<file path="src/rtl/fdc_sd_arbiter.sv">
// fdc_sd_arbiter: round-robin arbiter that shares one MiST(er)-style SD port
// among DRIVES floppy channels, each with its own sd_rd/sd_wr image bit.
//
// Ports:
//   clk_sys, reset_n        clock, async active-low reset
//   req_rd/req_wr           per-channel sector request levels
//   req_lba, buff_din       per-channel LBA and write byte (packed)
//   busy, done, err         per-channel ownership / completion / timeout
//   buff_we                 sd_buff_wr steered to the granted channel
//   sd_lba, sd_rd, sd_wr    SD host request side
//   sd_ack, sd_buff_wr      SD host acknowledge and byte strobe
//   sd_buff_din             granted channel's write byte (0 when idle)

module fdc_sd_arbiter #(
    parameter int DRIVES  = 2,
    parameter int LBA_W   = 32,
    parameter int TIMEOUT = 0
) (
    input  logic                  clk_sys,
    input  logic                  reset_n,
    input  logic [DRIVES-1:0]     req_rd,
    input  logic [DRIVES-1:0]     req_wr,
    input  logic [DRIVES*LBA_W-1:0] req_lba,
    input  logic [DRIVES*8-1:0]   buff_din,
    output logic [DRIVES-1:0]     busy,
    output logic [DRIVES-1:0]     done,
    output logic [DRIVES-1:0]     err,
    output logic [DRIVES-1:0]     buff_we,
    output logic [LBA_W-1:0]      sd_lba,
    output logic [DRIVES-1:0]     sd_rd,
    output logic [DRIVES-1:0]     sd_wr,
    input  logic                  sd_ack,
    input  logic                  sd_buff_wr,
    output logic [7:0]            sd_buff_din
);

    localparam int GW        = (DRIVES > 1) ? $clog2(DRIVES) : 1;
    localparam int CW_RAW    = $clog2(TIMEOUT + 1);
    localparam int CW        = (CW_RAW < 1) ? 1 : CW_RAW;
    localparam int TO_LAST_I = (TIMEOUT > 0) ? TIMEOUT - 1 : 0;

    localparam logic [CW-1:0] TO_LAST = CW'(TO_LAST_I);
    localparam logic [CW-1:0] CNT_MAX = '1;

    typedef enum logic [1:0] {
        S_IDLE,
        S_REQ,
        S_XFER,
        S_DONE
    } state_t;

    state_t            state_q, state_d;
    logic [GW-1:0]     gnt_q, gnt_d;
    logic [GW-1:0]     ptr_q, ptr_d;
    logic [CW-1:0]     cnt_q, cnt_d;
    logic [LBA_W-1:0]  lba_q, lba_d;
    logic [DRIVES-1:0] rd_q, rd_d;
    logic [DRIVES-1:0] wr_q, wr_d;
    logic [DRIVES-1:0] busy_q, busy_d;
    logic [DRIVES-1:0] done_q, done_d;
    logic [DRIVES-1:0] err_q, err_d;

    logic [DRIVES-1:0] req_any;
    logic              found;
    logic [GW-1:0]     pick;
    logic [GW-1:0]     gnt_inc;

    // Channel index a+b, wrapped at DRIVES (b is always < DRIVES).
    function automatic logic [GW-1:0] wrap_add(
        input logic [GW-1:0] a,
        input int            b
    );
        int s;
        s = int'(a) + b;
        if (s >= DRIVES) begin
            s = s - DRIVES;
        end
        return GW'(s);
    endfunction

    assign req_any = req_rd | req_wr;
    assign gnt_inc = wrap_add(gnt_q, 1);

    // First requester at or after the round-robin pointer.
    always_comb begin
        found = 1'b0;
        pick  = '0;
        for (int k = 0; k < DRIVES; k++) begin
            if (!found && req_any[wrap_add(ptr_q, k)]) begin
                found = 1'b1;
                pick  = wrap_add(ptr_q, k);
            end
        end
    end

    always_ff @(posedge clk_sys or negedge reset_n) begin
        if (!reset_n) begin
            state_q <= S_IDLE;
            gnt_q   <= '0;
            ptr_q   <= '0;
            cnt_q   <= '0;
            lba_q   <= '0;
            rd_q    <= '0;
            wr_q    <= '0;
            busy_q  <= '0;
            done_q  <= '0;
            err_q   <= '0;
        end else begin
            state_q <= state_d;
            gnt_q   <= gnt_d;
            ptr_q   <= ptr_d;
            cnt_q   <= cnt_d;
            lba_q   <= lba_d;
            rd_q    <= rd_d;
            wr_q    <= wr_d;
            busy_q  <= busy_d;
            done_q  <= done_d;
            err_q   <= err_d;
        end
    end

    always_comb begin
        state_d = state_q;
        gnt_d   = gnt_q;
        ptr_d   = ptr_q;
        cnt_d   = cnt_q;
        lba_d   = lba_q;
        rd_d    = rd_q;
        wr_d    = wr_q;
        busy_d  = busy_q;
        done_d  = '0;
        err_d   = '0;

        unique case (state_q)
            S_IDLE: begin
                // A still-high ack here belongs to nobody; wait it out.
                if (!sd_ack && found) begin
                    gnt_d = pick;
                    lba_d = req_lba[int'(pick)*LBA_W +: LBA_W];
                    rd_d  = '0;
                    wr_d  = '0;
                    if (req_wr[pick]) begin
                        wr_d[pick] = 1'b1;
                    end else begin
                        rd_d[pick] = 1'b1;
                    end
                    busy_d       = '0;
                    busy_d[pick] = 1'b1;
                    cnt_d        = '0;
                    state_d      = S_REQ;
                end
            end
            S_REQ: begin
                // Ack is checked first so it wins on the expiry cycle.
                if (sd_ack) begin
                    rd_d    = '0;
                    wr_d    = '0;
                    state_d = S_XFER;
                end else if (TIMEOUT != 0 && cnt_q == TO_LAST) begin
                    rd_d         = '0;
                    wr_d         = '0;
                    busy_d       = '0;
                    err_d[gnt_q] = 1'b1;
                    ptr_d        = gnt_inc;
                    state_d      = S_IDLE;
                end else if (cnt_q != CNT_MAX) begin
                    cnt_d = cnt_q + 1'b1;
                end
            end
            S_XFER: begin
                if (!sd_ack) begin
                    state_d = S_DONE;
                end
            end
            S_DONE: begin
                done_d[gnt_q] = 1'b1;
                busy_d        = '0;
                ptr_d         = gnt_inc;
                state_d       = S_IDLE;
            end
            default: begin
                state_d = S_IDLE;
            end
        endcase
    end

    // Byte steering is combinational and only open during the transfer.
    always_comb begin
        buff_we     = '0;
        sd_buff_din = 8'h00;
        if (state_q == S_XFER) begin
            buff_we[gnt_q] = sd_buff_wr;
            sd_buff_din    = buff_din[int'(gnt_q)*8 +: 8];
        end
    end

    assign busy   = busy_q;
    assign done   = done_q;
    assign err    = err_q;
    assign sd_lba = lba_q;
    assign sd_rd  = rd_q;
    assign sd_wr  = wr_q;

endmodule

</file>
<file path="config.mk">
export PLATFORM = ihp-sg13g2
export DESIGN_NAME = fdc_sd_arbiter
export DESIGN_NICKNAME = d
export VERILOG_FILES = /design/src/rtl/fdc_sd_arbiter.sv
export SDC_FILE = /design/constraint.sdc
export NUM_CORES = 1
export LEC_CHECK = 0
export BUFFER_PORTS_ARGS = -buffer_cell sg13g2_buf_2
export CAP_MARGIN = 30
export CORE_MARGIN = 24
export CORE_UTILIZATION = 30
export DETAILED_ROUTE_END_ITERATION = 8
export HOLD_SLACK_MARGIN = 0.1
export SLEW_MARGIN = 25
export SYNTH_ARGS = -nofsm -noshare
export SYNTH_HDL_FRONTEND = slang
export SYNTH_SLANG_ARGS = --single-unit
</file>
<file path="constraint.sdc">
create_clock -name clk_sys -period 1.73 [get_ports clk_sys]
set_input_delay 0.173 -clock clk_sys [delete_from_list [all_inputs] [get_ports clk_sys]]
set_output_delay 0.173 -clock clk_sys [all_outputs]
set_load 0.1 [all_outputs]
</file>
Yosys cells after proc, flatten, opt, wreduce, memory -nomap -nowiden
Cells that the tools add are included.
- register bits: 44
- bits of input ports: 88
- output and inout bits: 52
- word-level logic and storage cells: 78
- $add $sub $neg: 5
- order comparisons: 9
- equal/unequal tests: 6
- shifts and indexed selects: 2
- muxes and demuxes: 33
- bitwise logic cells: 2
- reduce and logical (&&, ||, !) cells: 13
- operator list (cell ; number):
    64-bit by 7-bit variable part select with 32-bit output ; 1
    2-bit two-way mux ; 11
    16-bit by 5-bit variable part select with 8-bit output ; 1
    1-bit two-way mux ; 15
    2-bit case mux with 2 select lines ; 3
    1-bit by 2-bit less-than comparator with 1-bit output (second input constant) ; 4
    8-bit two-way mux ; 1
    2-bit case mux with 4 select lines ; 1
    2-bit inequality test (second input constant) ; 3
    3-bit AND reduction ; 2
    1-bit by 1-bit adder with 2-bit output (second input constant) ; 2
    2-bit equality test (second input constant) ; 2
    2-bit greater-or-equal comparator (second input constant) ; 2
    1-bit logical AND ; 4
    2-bit AND reduction ; 2
    2-bit nonzero test ; 2
    1-bit subtractor (second input constant) ; 3
    2-bit AND ; 1
    1-bit demux with 1-bit select ; 2
    2-bit by 1-bit equality test with 1-bit output (second input constant) ; 1
    1-bit greater-or-equal comparator (second input constant) ; 2
    1-bit by 2-bit greater-or-equal comparator with 1-bit output (second input constant) ; 1
    1-bit logical NOT ; 2
    2-bit logical NOT ; 1
    2-bit OR ; 1

Depth between registers and ports, before layout
Gate-level depths: netlist of the first run.
- depth after elaboration: 15
- depth in mapped cells: 6
- depth with buffers taken out: 4

Worst setup path before layout of the first run
No wires, ideal clock.
- path kind: reg2out
- start point: reg state_q[0]
- end point: out buff_we[0]
- arrival time: 1.408 ns
- data required time: 1.557 ns
- setup slack: 0.149 ns
- cell stages (with the launch flop): 4
- path buffers: 1
- path through: dfrbpq_1 nand2b_1 buf_1 nor3_1
- word-level cells in the longest chain between the ends: 2
- RTL lines (item ; RTL line ; RTL):
    from (decl) ; 52 ; state_t state_q, state_d;
    from (signal assigned) ; 109 ; state_q <= state_d;
    2-bit equality test ; 191 ; if (state_q == S_XFER) begin
    2-bit two-way mux ; 191 ;
    to (decl) ; 28 ; output logic [DRIVES-1:0] buff_we,
No other way between the ends.

Worst setup path after layout of the first run
- start point: reg state_q[0]
- end point: out sd_buff_din[0]
- word-level cells in the longest chain between the ends: 2
- RTL lines (item ; RTL line ; RTL):
    2-bit equality test ; 191 ;
    8-bit two-way mux ; 191 ;
    to (decl) ; 34 ; output logic [7:0] sd_buff_din
No other way between the ends.

==> metrics.cfg, run 1 <==
[timing]
finalCritPeriodShare_pct=84.45
final.setup.tns_ns=0
period_minus_slack_ns=1.461
slew_violations=0
hold_violations=0
setup_violations=0
drv_fanout=0
rsz0062_at_grt=no
relSlewSlack_pct=90.61
finalWorstSetupSlack_ns=0.2690
worst_pin_slew_ns=0.2354
max_freq_mhz=684.4
fin_skew_ns=0.003202

[pwr]
leakage_nw=501.9
vdd_drop_max_mv=19.59
p_per_area_mw_per_mm2=825.5

[drt]
vias=2318
drt-total-wl_mm=11.99
drt-wirelength-per-cell_microns=26.76
dr.pass1.iters=4
first_iter_violations=127
drc=0
ant_nets=0
drt-vias-per-instance=5.174

[yosys]
seq_area_frac_synth_pct=51.87
synth_area_leader_cell=dfrbpq_1
syn_area_per_cell_sq_um=15.63
synth_top_flop_cell=dfrbpq_1
netlist_top_cells_area=dfrbpq_1, nand2_1, a21oi_1
yosys.area.top_type_share_pct=51.87
yosysWarnings=1
synth_cell_types=24
synth-seq-cells=44
synth_area_sq_mm=0.004157
synthCells=266

[setup_path]
path_common_cell=buf_1
endpoint_kind=primary output
crit_path_top_delay_cell=buf_2
worstPathMaxFanout=6
crit_family=buffers and inverters
critical_path_arrival_ns=1.29
path_buf_inv=3
critical_path_class=flip-flop to primary output
worstPathCellList=buf_1 > nand2b_1 > buf_1 > a21oi_1 > buf_2
max_stage_delay_ns=0.24
start_kind=flip-flop
required_ns=1.56

[die]
die_height_microns=165.7
die_w_microns=165.7
taps=0
num_io_pins=140
die_area_sq_mm=0.02746
rows=30
core-area_sq_mm=0.01334
initial_core_util_pct=31.17

[placed_design]
port_buffers=137
place_hpwl_mm=10.18
place_congestion=0.5707
dp_worst_setup_slack_ns=0.4480
place_inst=422
postPlaceCellArea_sq_mm=0.005418

[layout]
final_cells=448
drive_gt1_share_pct=34.60
diodes=0
nets=534
final_util_pct=43.36
nFillCells=857
design_area_sq_mm=0.005782
synthToLayoutAreaGrowth_pct=39.11

[clocking]
h-tree-depth=3
cts_buffer_depth=2
cts_buffers=9
clock_sinks=44
insertion_delay_ns=0.22
cts_tree=done
path_clk_slew_ns=0.05
cts_root_buf=buf_4
ctsResizeCount=0

[global_routing]
grt_first_pass_wirelength_mm=17.99
grt.total_usage_pct=5.878
overflow=0
grt_pass1_vias=2577
antenna_found_initial=0
grt_max_degree=9

[hold_path]
hold_class=input pin to flip-flop

[job]
drv_cap=0

[status]
status=complete, no violations

## worst reg2reg max path: stages, from the launching register on
cell      delay, ns
dfrbpq_1       0.20
buf_1          0.13
nor3_2         0.16
nand2b_1       0.21
buf_1          0.17
buf_1          0.15
a21oi_1        0.09
a22oi_1        0.07
## cell families after synthesis
group,count (synthesis),share of synthesized area [%]
compound gates,85,20.23
simple gates,81,15.85
buf+inv,55,11.88
flops,44,51.87
other cells,1,0.1747
## path summary, 6_finish.rpt
path | from | end | slack, ns | cells after the start
worst min-delay path | req_lba[3] | sd_lba[3]$_DFFE_PN0P_ | 0.12 | 3
max in group asynchronous | reset_n | sd_lba[6]$_DFFE_PN0P_ | 1.06 | 3
worst max register to register | state_q[0]$_DFFE_PN0P_ | sd_lba[16]$_DFFE_PN0P_ | 0.44 | 7
worst max-delay path | state_q[0]$_DFFE_PN0P_ | sd_buff_din[0] | 0.27 | 5
min in group asynchronous | reset_n | sd_lba[0]$_DFFE_PN0P_ | 0.19 | 1
worst min register to register | sd_rd[0]$_DFFE_PN0P_ | sd_rd[0]$_DFFE_PN0P_ | 0.29 | 2
## per-layer routing
layer / routed length [microns] / track usage, % / share of wire (%)
Metal2: 5449 / 12.13 / 45
Metal3: 6485 / 11.39 / 54
Metal4: 52 / 0 / 0.43
Metal5: 0 / 0 / 0
## placed cells by master, fill, tap and decap left out, drive strengths merged
master / count
dfrbpq: 44
or3: 1
inv: 40
nand3: 5
nor3: 3
a21o: 1
a22oi: 34
tielo: 2
nor4: 1
nand2: 54
and2: 1
dlygate4sd3: 13
nand3b: 2
o21ai: 7
nand2b: 5
a21oi: 43
buf: 183
or2: 2
nor2: 6
nand4: 1
## flip-flops by register name, summed over array words and instances, names as in the netlist
name,count
ptr_q,1
sd_rd,2
busy,2
done,2
sd_wr,2
sd_lba,32
state_q,2
gnt_q,1
## final cells by class
class	count	area, sq um	share of cell area (%)
clock buffer	9	130.6	2.259
sequential	44	2156	37.28
clock inverter	4	21.77	0.3765
inverter	36	196.0	3.389
tie	2	14.52	0.2510
multi-input combinational	166	1501	25.95
timing repair buffer	187	1764	30.50
## stage by stage
| stage | total power [mW] | hold slack [ns] |
|---|---|---|
| floorplan | 3.847 | 0.2514 |
| global placement | 4.349 | 0.2778 |
| detailed placement | 4.370 | 0.2862 |
| CTS | 4.808 | 0.1018 |
| global route | 5.015 | 0.1009 |
| finish | 4.773 | 0.1198 |
## synthesized netlist by cell type (all sizes together), types with 2 or more instances
cell / number
o21ai: 7
nand2b: 5
inv: 36
nand3b: 2
nor2: 6
nand3: 5
nand2: 54
nor3: 3
a22oi: 34
or2: 2
buf: 19
a21oi: 43
dfrbpq: 44
## where the power goes
group	total [mW]	switching (mW)	internal [mW]
Combinational	2.33	1.83	0.505
Clock	0.424	0.225	0.198
Sequential	2.02	0.144	1.87
Total	4.77	2.20	2.57
## what timing repair did
item	in CTS	in global routing
hold buffers	4	9
endpoints found under the setup margin	0	0
setup buffers	0	0
hold endpoints to repair	4	9
Note: power is estimated with default switching activity, not from simulation.
==> run 2: changes to the inputs <==
clock period = 1.2 ns   (was 1.73 ns; I/O delays follow)
==> run 2 against run 1 <==
Effect of this change: sequential share of layout area fell by 6.3 points; core utilization rose by 8.9 points; wire length rose by 14%; final cell count is 15% higher; critical path depth up 3; via count rose by 15%; clock-buffer cell count unchanged; setup slack got worse by 0.22 ns; hold slack better by 0.0062 ns; critical endpoint is now sd_lba[28]$_DFFE_PN0P_.
==> metrics.cfg, run 2 (synthesis results as in run 1) <==
[status]
status=complete, no violations

[setup_path]
endpoint_kind=flip-flop
worstPathMaxFanout=7  ; +1
r2r_cells=7  ; unchanged
critical_path_class=input pin to flip-flop
r2r_slack_ns=0.14  ; -0.30 ns
required_ns=1.30  ; -0.26 ns
crit_path_end=sd_lba[28]$_DFFE_PN0P_
reg2reg_to=sd_lba[21]$_DFFE_PN0P_
r2r_start=state_q[0]$_DFFE_PN0P_
startpoint=req_rd[0]
critical_path_arrival_ns=1.26  ; -0.03 ns
start_kind=input pin

[clocking]
h-tree-depth=3  ; unchanged
path_clk_slew_ns=0.04  ; about the same
cts_tree=done
cts_root_buf=buf_4
cts_buffer_depth=2  ; unchanged
cts_buffers=9  ; unchanged
insertion_delay_ns=0.23  ; about the same
clock_sinks=44  ; unchanged

[pwr]
p_int_mw=3.946  ; +53%
p_seq_share_pct=40.5  ; -1.7 points
p_per_area_mw_per_mm2=1034  ; +25%
total_power_mw=7.214  ; +51%
p_comb_share_pct=50.9  ; +2.0 points
swShare_pct=45.30  ; -0.77 points
p_sw_mw=3.267  ; +49%
vdd_drop_max_mv=11.02  ; -44%
p_clk_share_pct=8.6  ; -0.3 points
leakage_nw=462.4  ; -7.9%

[timing]
drv_fanout=0  ; unchanged
period_minus_slack_ns=1.153
worst_pin_slew_ns=0.2496  ; +0.01418 ns
setup_violations=0  ; unchanged
hold_violations=0  ; unchanged
slew_violations=0  ; unchanged
max_freq_mhz=867.4
fin_skew_ns=0.005166  ; +0.001964 ns
finalCritPeriodShare_pct=96.08
relSlewSlack_pct=90.05  ; -0.57 points

[drt]
top_layer_used=Metal4
vias=2658  ; +15%
first_iter_violations=114  ; -10%
ant_nets=0  ; unchanged
drt-total-wl_mm=13.67  ; +14%
drt-wirelength-per-cell_microns=26.59  ; -0.63%
wl_metal2_mm=6.879  ; +26%
drt-vias-per-instance=5.171  ; about the same
drc=0  ; unchanged
metal4_length_microns=64  ; +23%
dr.pass1.iters=4  ; unchanged
dr_wl_metal3_mm=6.723  ; +3.7%

[global_routing]
grt.total_usage_pct=6.618  ; +0.74 points
grt_max_degree=9  ; unchanged
antenna_found_initial=0  ; unchanged
grt_first_pass_wirelength_mm=20.37  ; +13%
grt_pass1_vias=2846  ; +10%
overflow=0  ; unchanged

[die]
num_io_pins=140  ; unchanged
core-area_sq_mm=0.01334  ; unchanged
die_w_microns=165.7  ; unchanged
taps=0  ; unchanged
initial_core_util_pct=31.17  ; unchanged
die_height_microns=165.7  ; unchanged
die_area_sq_mm=0.02746  ; unchanged
rows=30  ; unchanged

[layout]
mostFrequentLayoutCells=buf_2, dlygate4sd3_1, nand2_1
final_common_cell=buf_2
final_cells=514  ; +15%
largest_reg_flops=32  ; unchanged
nets=600  ; +12%
diodes=0  ; unchanged
synthToLayoutAreaGrowth_pct=67.79
final_util_pct=52.30  ; +8.9 points
drive_gt1_share_pct=34.24  ; -0.36 points
nFillCells=739  ; -14%
design_area_sq_mm=0.006975  ; +21%

[placed_design]
postPlaceCellArea_sq_mm=0.005472  ; +1.0%
place_congestion=0.5689  ; -0.32%
place_inst=421  ; -0.24%
place_hpwl_mm=10.27  ; +0.91%
port_buffers=137  ; unchanged

[job]
drv_cap=0  ; unchanged

[hold_path]
hold_class=input pin to flip-flop

==> run 2: critical path, stage by stage <==
cell	delay (ns)
dlygate4sd3_1	0.36
buf_2	0.10
nor4_2	0.16
nand2b_2	0.14
buf_2	0.12
buf_1	0.14
a21oi_1	0.05
a22oi_1	0.07
==> run 2: final cells by class <==
class,instances,area (sq um),share of cell area (%)
clock buffer,9,130.6,1.873
clock inverter,4,21.77,0.3122
inverter,36,197.8,2.836
multi-input combinational,166,1520,21.80
sequential,44,2159,30.96
tie,2,14.52,0.2081
timing repair buffer,253,2930,42.01
==> run 2: repair_timing <==
| item | 4_1_cts | 5_1_grt |
|---|---|---|
| endpoints found under the setup margin | 9 | 35 |
| resized for setup | 9 | 17 |
| gates cloned | 0 | 0 |
| setup buffers | 2 | 9 |
| endpoints found under the hold margin | 36 | 3 |
| pin swaps | 0 | 3 |
| hold buffers | 67 | 2 |
==> run 2: how the worst min path moves through the flow <==
stage               slack [ns]                    end            startpoint  depth (start not counted)
detailed placement        0.28   sd_rd[0]$_DFFE_PN0P_  sd_rd[0]$_DFFE_PN0P_                          2
finish                    0.13   sd_rd[0]$_DFFE_PN0P_             req_wr[0]                          4
floorplan                 0.22    busy[0]$_DFFE_PN0P_               reset_n                          0
global placement          0.28   sd_rd[0]$_DFFE_PN0P_  sd_rd[0]$_DFFE_PN0P_                          2
CTS                       0.10  sd_lba[0]$_DFFE_PN0P_               reset_n                          1
global route              0.12   sd_rd[0]$_DFFE_PN0P_             req_wr[0]                          4
==> run 2: metal layers <==
layer   vias up  global-route usage (%)
Metal3       22                   11.45
Metal4        0                       0
Metal5        -                       0
Metal2     1216                   15.41
Metal1     1420                       -
==> run 2: metrics by stage <==
stage | TNS (ns) | hold WS, ns | worst slack, ns
floorplan | -0.4349 | 0.2170 | -0.05437
global placement | 0 | 0.2756 | 0.1190
detailed placement | 0 | 0.2795 | 0.08090
CTS | 0 | 0.1013 | 0.001846
global route | -0.02779 | 0.1179 | -0.01087
finish | 0 | 0.1259 | 0.04708
==> run 2: power groups by stage <==
stage,clock network (mW),registers [mW],logic (mW)
CTS,0.643,2.91,3.59
finish,0.622,2.92,3.67
floorplan,0,4.65,0.899
global route,0.708,2.98,3.86
detailed placement,0,2.93,3.42
global placement,0,2.92,3.41
==> run 3: changes to the inputs <==
clock period = 1.4 ns   (was 1.2 ns; I/O delays follow)
==> run 3 against run 2 <==
Effect of this change: sequential cell count stayed put; total power down 17%; first-iteration DRC count up 7.0%; critical path depth is 4 lower; clock skew about the same; wire length decreased by 8.5%; critical endpoint is now sd_buff_din[2]; global-route usage fell by 0.61 points; critical path type is now flip-flop to primary output.
==> metrics.cfg, run 3 (synthesis results as in run 1) <==
[status]
status=complete, no violations

[layout]
nFillCells=785  ; +6.2%
synthToLayoutAreaGrowth_pct=50.59
nets=558  ; -7.0%
diodes=0  ; unchanged
final_common_cell=buf_2
final_util_pct=46.94  ; -5.4 points
mostFrequentLayoutCells=buf_2, nand2_1, dfrbpq_1
drive_gt1_share_pct=33.90  ; -0.34 points
largest_reg_flops=32  ; unchanged

[die]
die_area_sq_mm=0.02746  ; unchanged
num_io_pins=140  ; unchanged
die_height_microns=165.7  ; unchanged
rows=30  ; unchanged
die_w_microns=165.7  ; unchanged
initial_core_util_pct=31.17  ; unchanged
core-area_sq_mm=0.01334  ; unchanged
taps=0  ; unchanged

[timing]
finalCritPeriodShare_pct=90.55
drv_fanout=0  ; unchanged
slew_violations=0  ; unchanged
setup_violations=0  ; unchanged
finalWorstSetupSlack_ns=0.1324  ; +0.08528 ns
final.setup.tns_ns=0  ; unchanged
relSlewSlack_pct=90.60  ; +0.55 points
hold_violations=0  ; unchanged
max_freq_mhz=788.9
whs_ns=0.1145  ; -0.01146 ns
rsz0062_at_grt=no
period_minus_slack_ns=1.268
fin_skew_ns=0.004681  ; -0.0004849 ns
worst_pin_slew_ns=0.2358  ; -0.01381 ns

[global_routing]
overflow=0  ; unchanged
use_metal4_pct=0  ; unchanged
grtUsagemetal3_pct=10.93  ; -0.52 points
grt.total_usage_pct=6.008  ; -0.61 points
grt_max_degree=9  ; unchanged
antenna_found_initial=0  ; unchanged
grt_pass1_vias=2619  ; -8.0%
grt_first_pass_wirelength_mm=18.55  ; -8.9%
grtUsagemetal2_pct=13.30  ; -2.1 points
busiest_layer=Metal2

[clocking]
path_clk_slew_ns=0.05  ; about the same
h-tree-depth=3  ; unchanged
insertion_delay_ns=0.23  ; about the same
clock_sinks=44  ; unchanged
cts_tree=done
cts_root_buf=buf_4
cts_setup_buffers=0  ; -2
cts_buffers=9  ; unchanged
cts_buffer_depth=2  ; unchanged

[pwr]
p_seq_share_pct=41.5  ; +1.0 points
p_clk_share_pct=8.9  ; +0.3 points
p_int_mw=3.240  ; -18%
p_comb_share_pct=49.6  ; -1.3 points
p_per_area_mw_per_mm2=957.4  ; -7.4%
vdd_drop_max_mv=8.826  ; -20%
p_sw_mw=2.752  ; -16%
leakage_nw=489.0  ; +5.7%
swShare_pct=45.92  ; +0.63 points

[job]
drv_cap=0  ; unchanged

[drt]
drt-vias-per-instance=5.216  ; +0.87%
ant_nets=0  ; unchanged
vias=2462  ; -7.4%
drc=0  ; unchanged
drt-wirelength-per-cell_microns=26.49  ; -0.38%
drt-total-wl_mm=12.50  ; -8.5%
first_iter_violations=122  ; +7.0%
dr.pass1.iters=4  ; unchanged

[placed_design]
place_congestion=0.5775  ; +1.5%
port_buffers=137  ; unchanged
place_hpwl_mm=10.03  ; -2.4%
dp_worst_setup_slack_ns=0.2190  ; +0.1381 ns

[setup_path]
worstPathMaxFanout=8  ; +1
start_kind=flip-flop
r2r_cells=6  ; -1
endpoint_kind=primary output
critical_path_class=flip-flop to primary output
critical_path_arrival_ns=1.13  ; -0.13 ns
required_ns=1.26  ; -0.04 ns

[hold_path]
hold_class=input pin to flip-flop
hold_depth=3  ; -1

-- run 3: power by group through the flow --
stage                     Combinational, mW  Clock, mW  Sequential, mW
final                                  2.97      0.533            2.49
after global routing                   3.14      0.598            2.53
after CTS                              2.98      0.553            2.48
after detailed placement               2.92          0            2.50
after global placement                 2.90          0            2.49
after floorplan                       0.769          0            3.99
-- run 3: metrics by stage --
stage	power (mW)	std cells	area (sq um)
final	5.993	472	6260
after global routing	6.269	472	6260
after CTS	6.015	466	6156
after detailed placement	5.420	419	5449
after global placement	5.391	419	5449
after floorplan	4.756	267	4171
-- run 3: critical path: stages, from the launching register on --
cell and delay, ns:
dfrbpq_1 0.27, nand2b_2 0.17, buf_1 0.14, a21oi_1 0.09, buf_2 0.23
-- run 3: what timing repair did --
action | in CTS | in global routing
setup endpoints to repair | 0 | 6
hold buffers | 34 | 6
hold endpoints to repair | 32 | 6
resized for setup | 0 | 1
-- run 3: layer usage --
metal,up-vias,wire (microns)
Metal2,1103,5903
Metal1,1332,-
Metal5,-,0
Metal3,27,6476
Metal4,0,124
-- run 3: final cells by class --
class	instances	area (sq um)	area share (%)
inverter	36	196.0	3.130
timing repair buffer	211	2228	35.59
clock buffer	9	130.6	2.087
clock inverter	4	21.77	0.3478
multi-input combinational	166	1513	24.17
tie	2	14.52	0.2319
sequential	44	2156	34.43
-- run 3: path summary, 6_finish.rpt --
check,start,end,slack [ns]
hold / removal,req_lba[60],sd_lba[28]$_DFFE_PN0P_,0.11
max in group asynchronous,reset_n,sd_lba[19]$_DFFE_PN0P_,0.82
setup reg to reg,state_q[1]$_DFFE_PN0P_,sd_lba[20]$_DFFE_PN0P_,0.21
setup / recovery,state_q[1]$_DFFE_PN0P_,sd_buff_din[2],0.13
min in group asynchronous,reset_n,sd_wr[1]$_DFFE_PN0P_,0.16
hold reg to reg,sd_rd[0]$_DFFE_PN0P_,sd_rd[0]$_DFFE_PN0P_,0.29
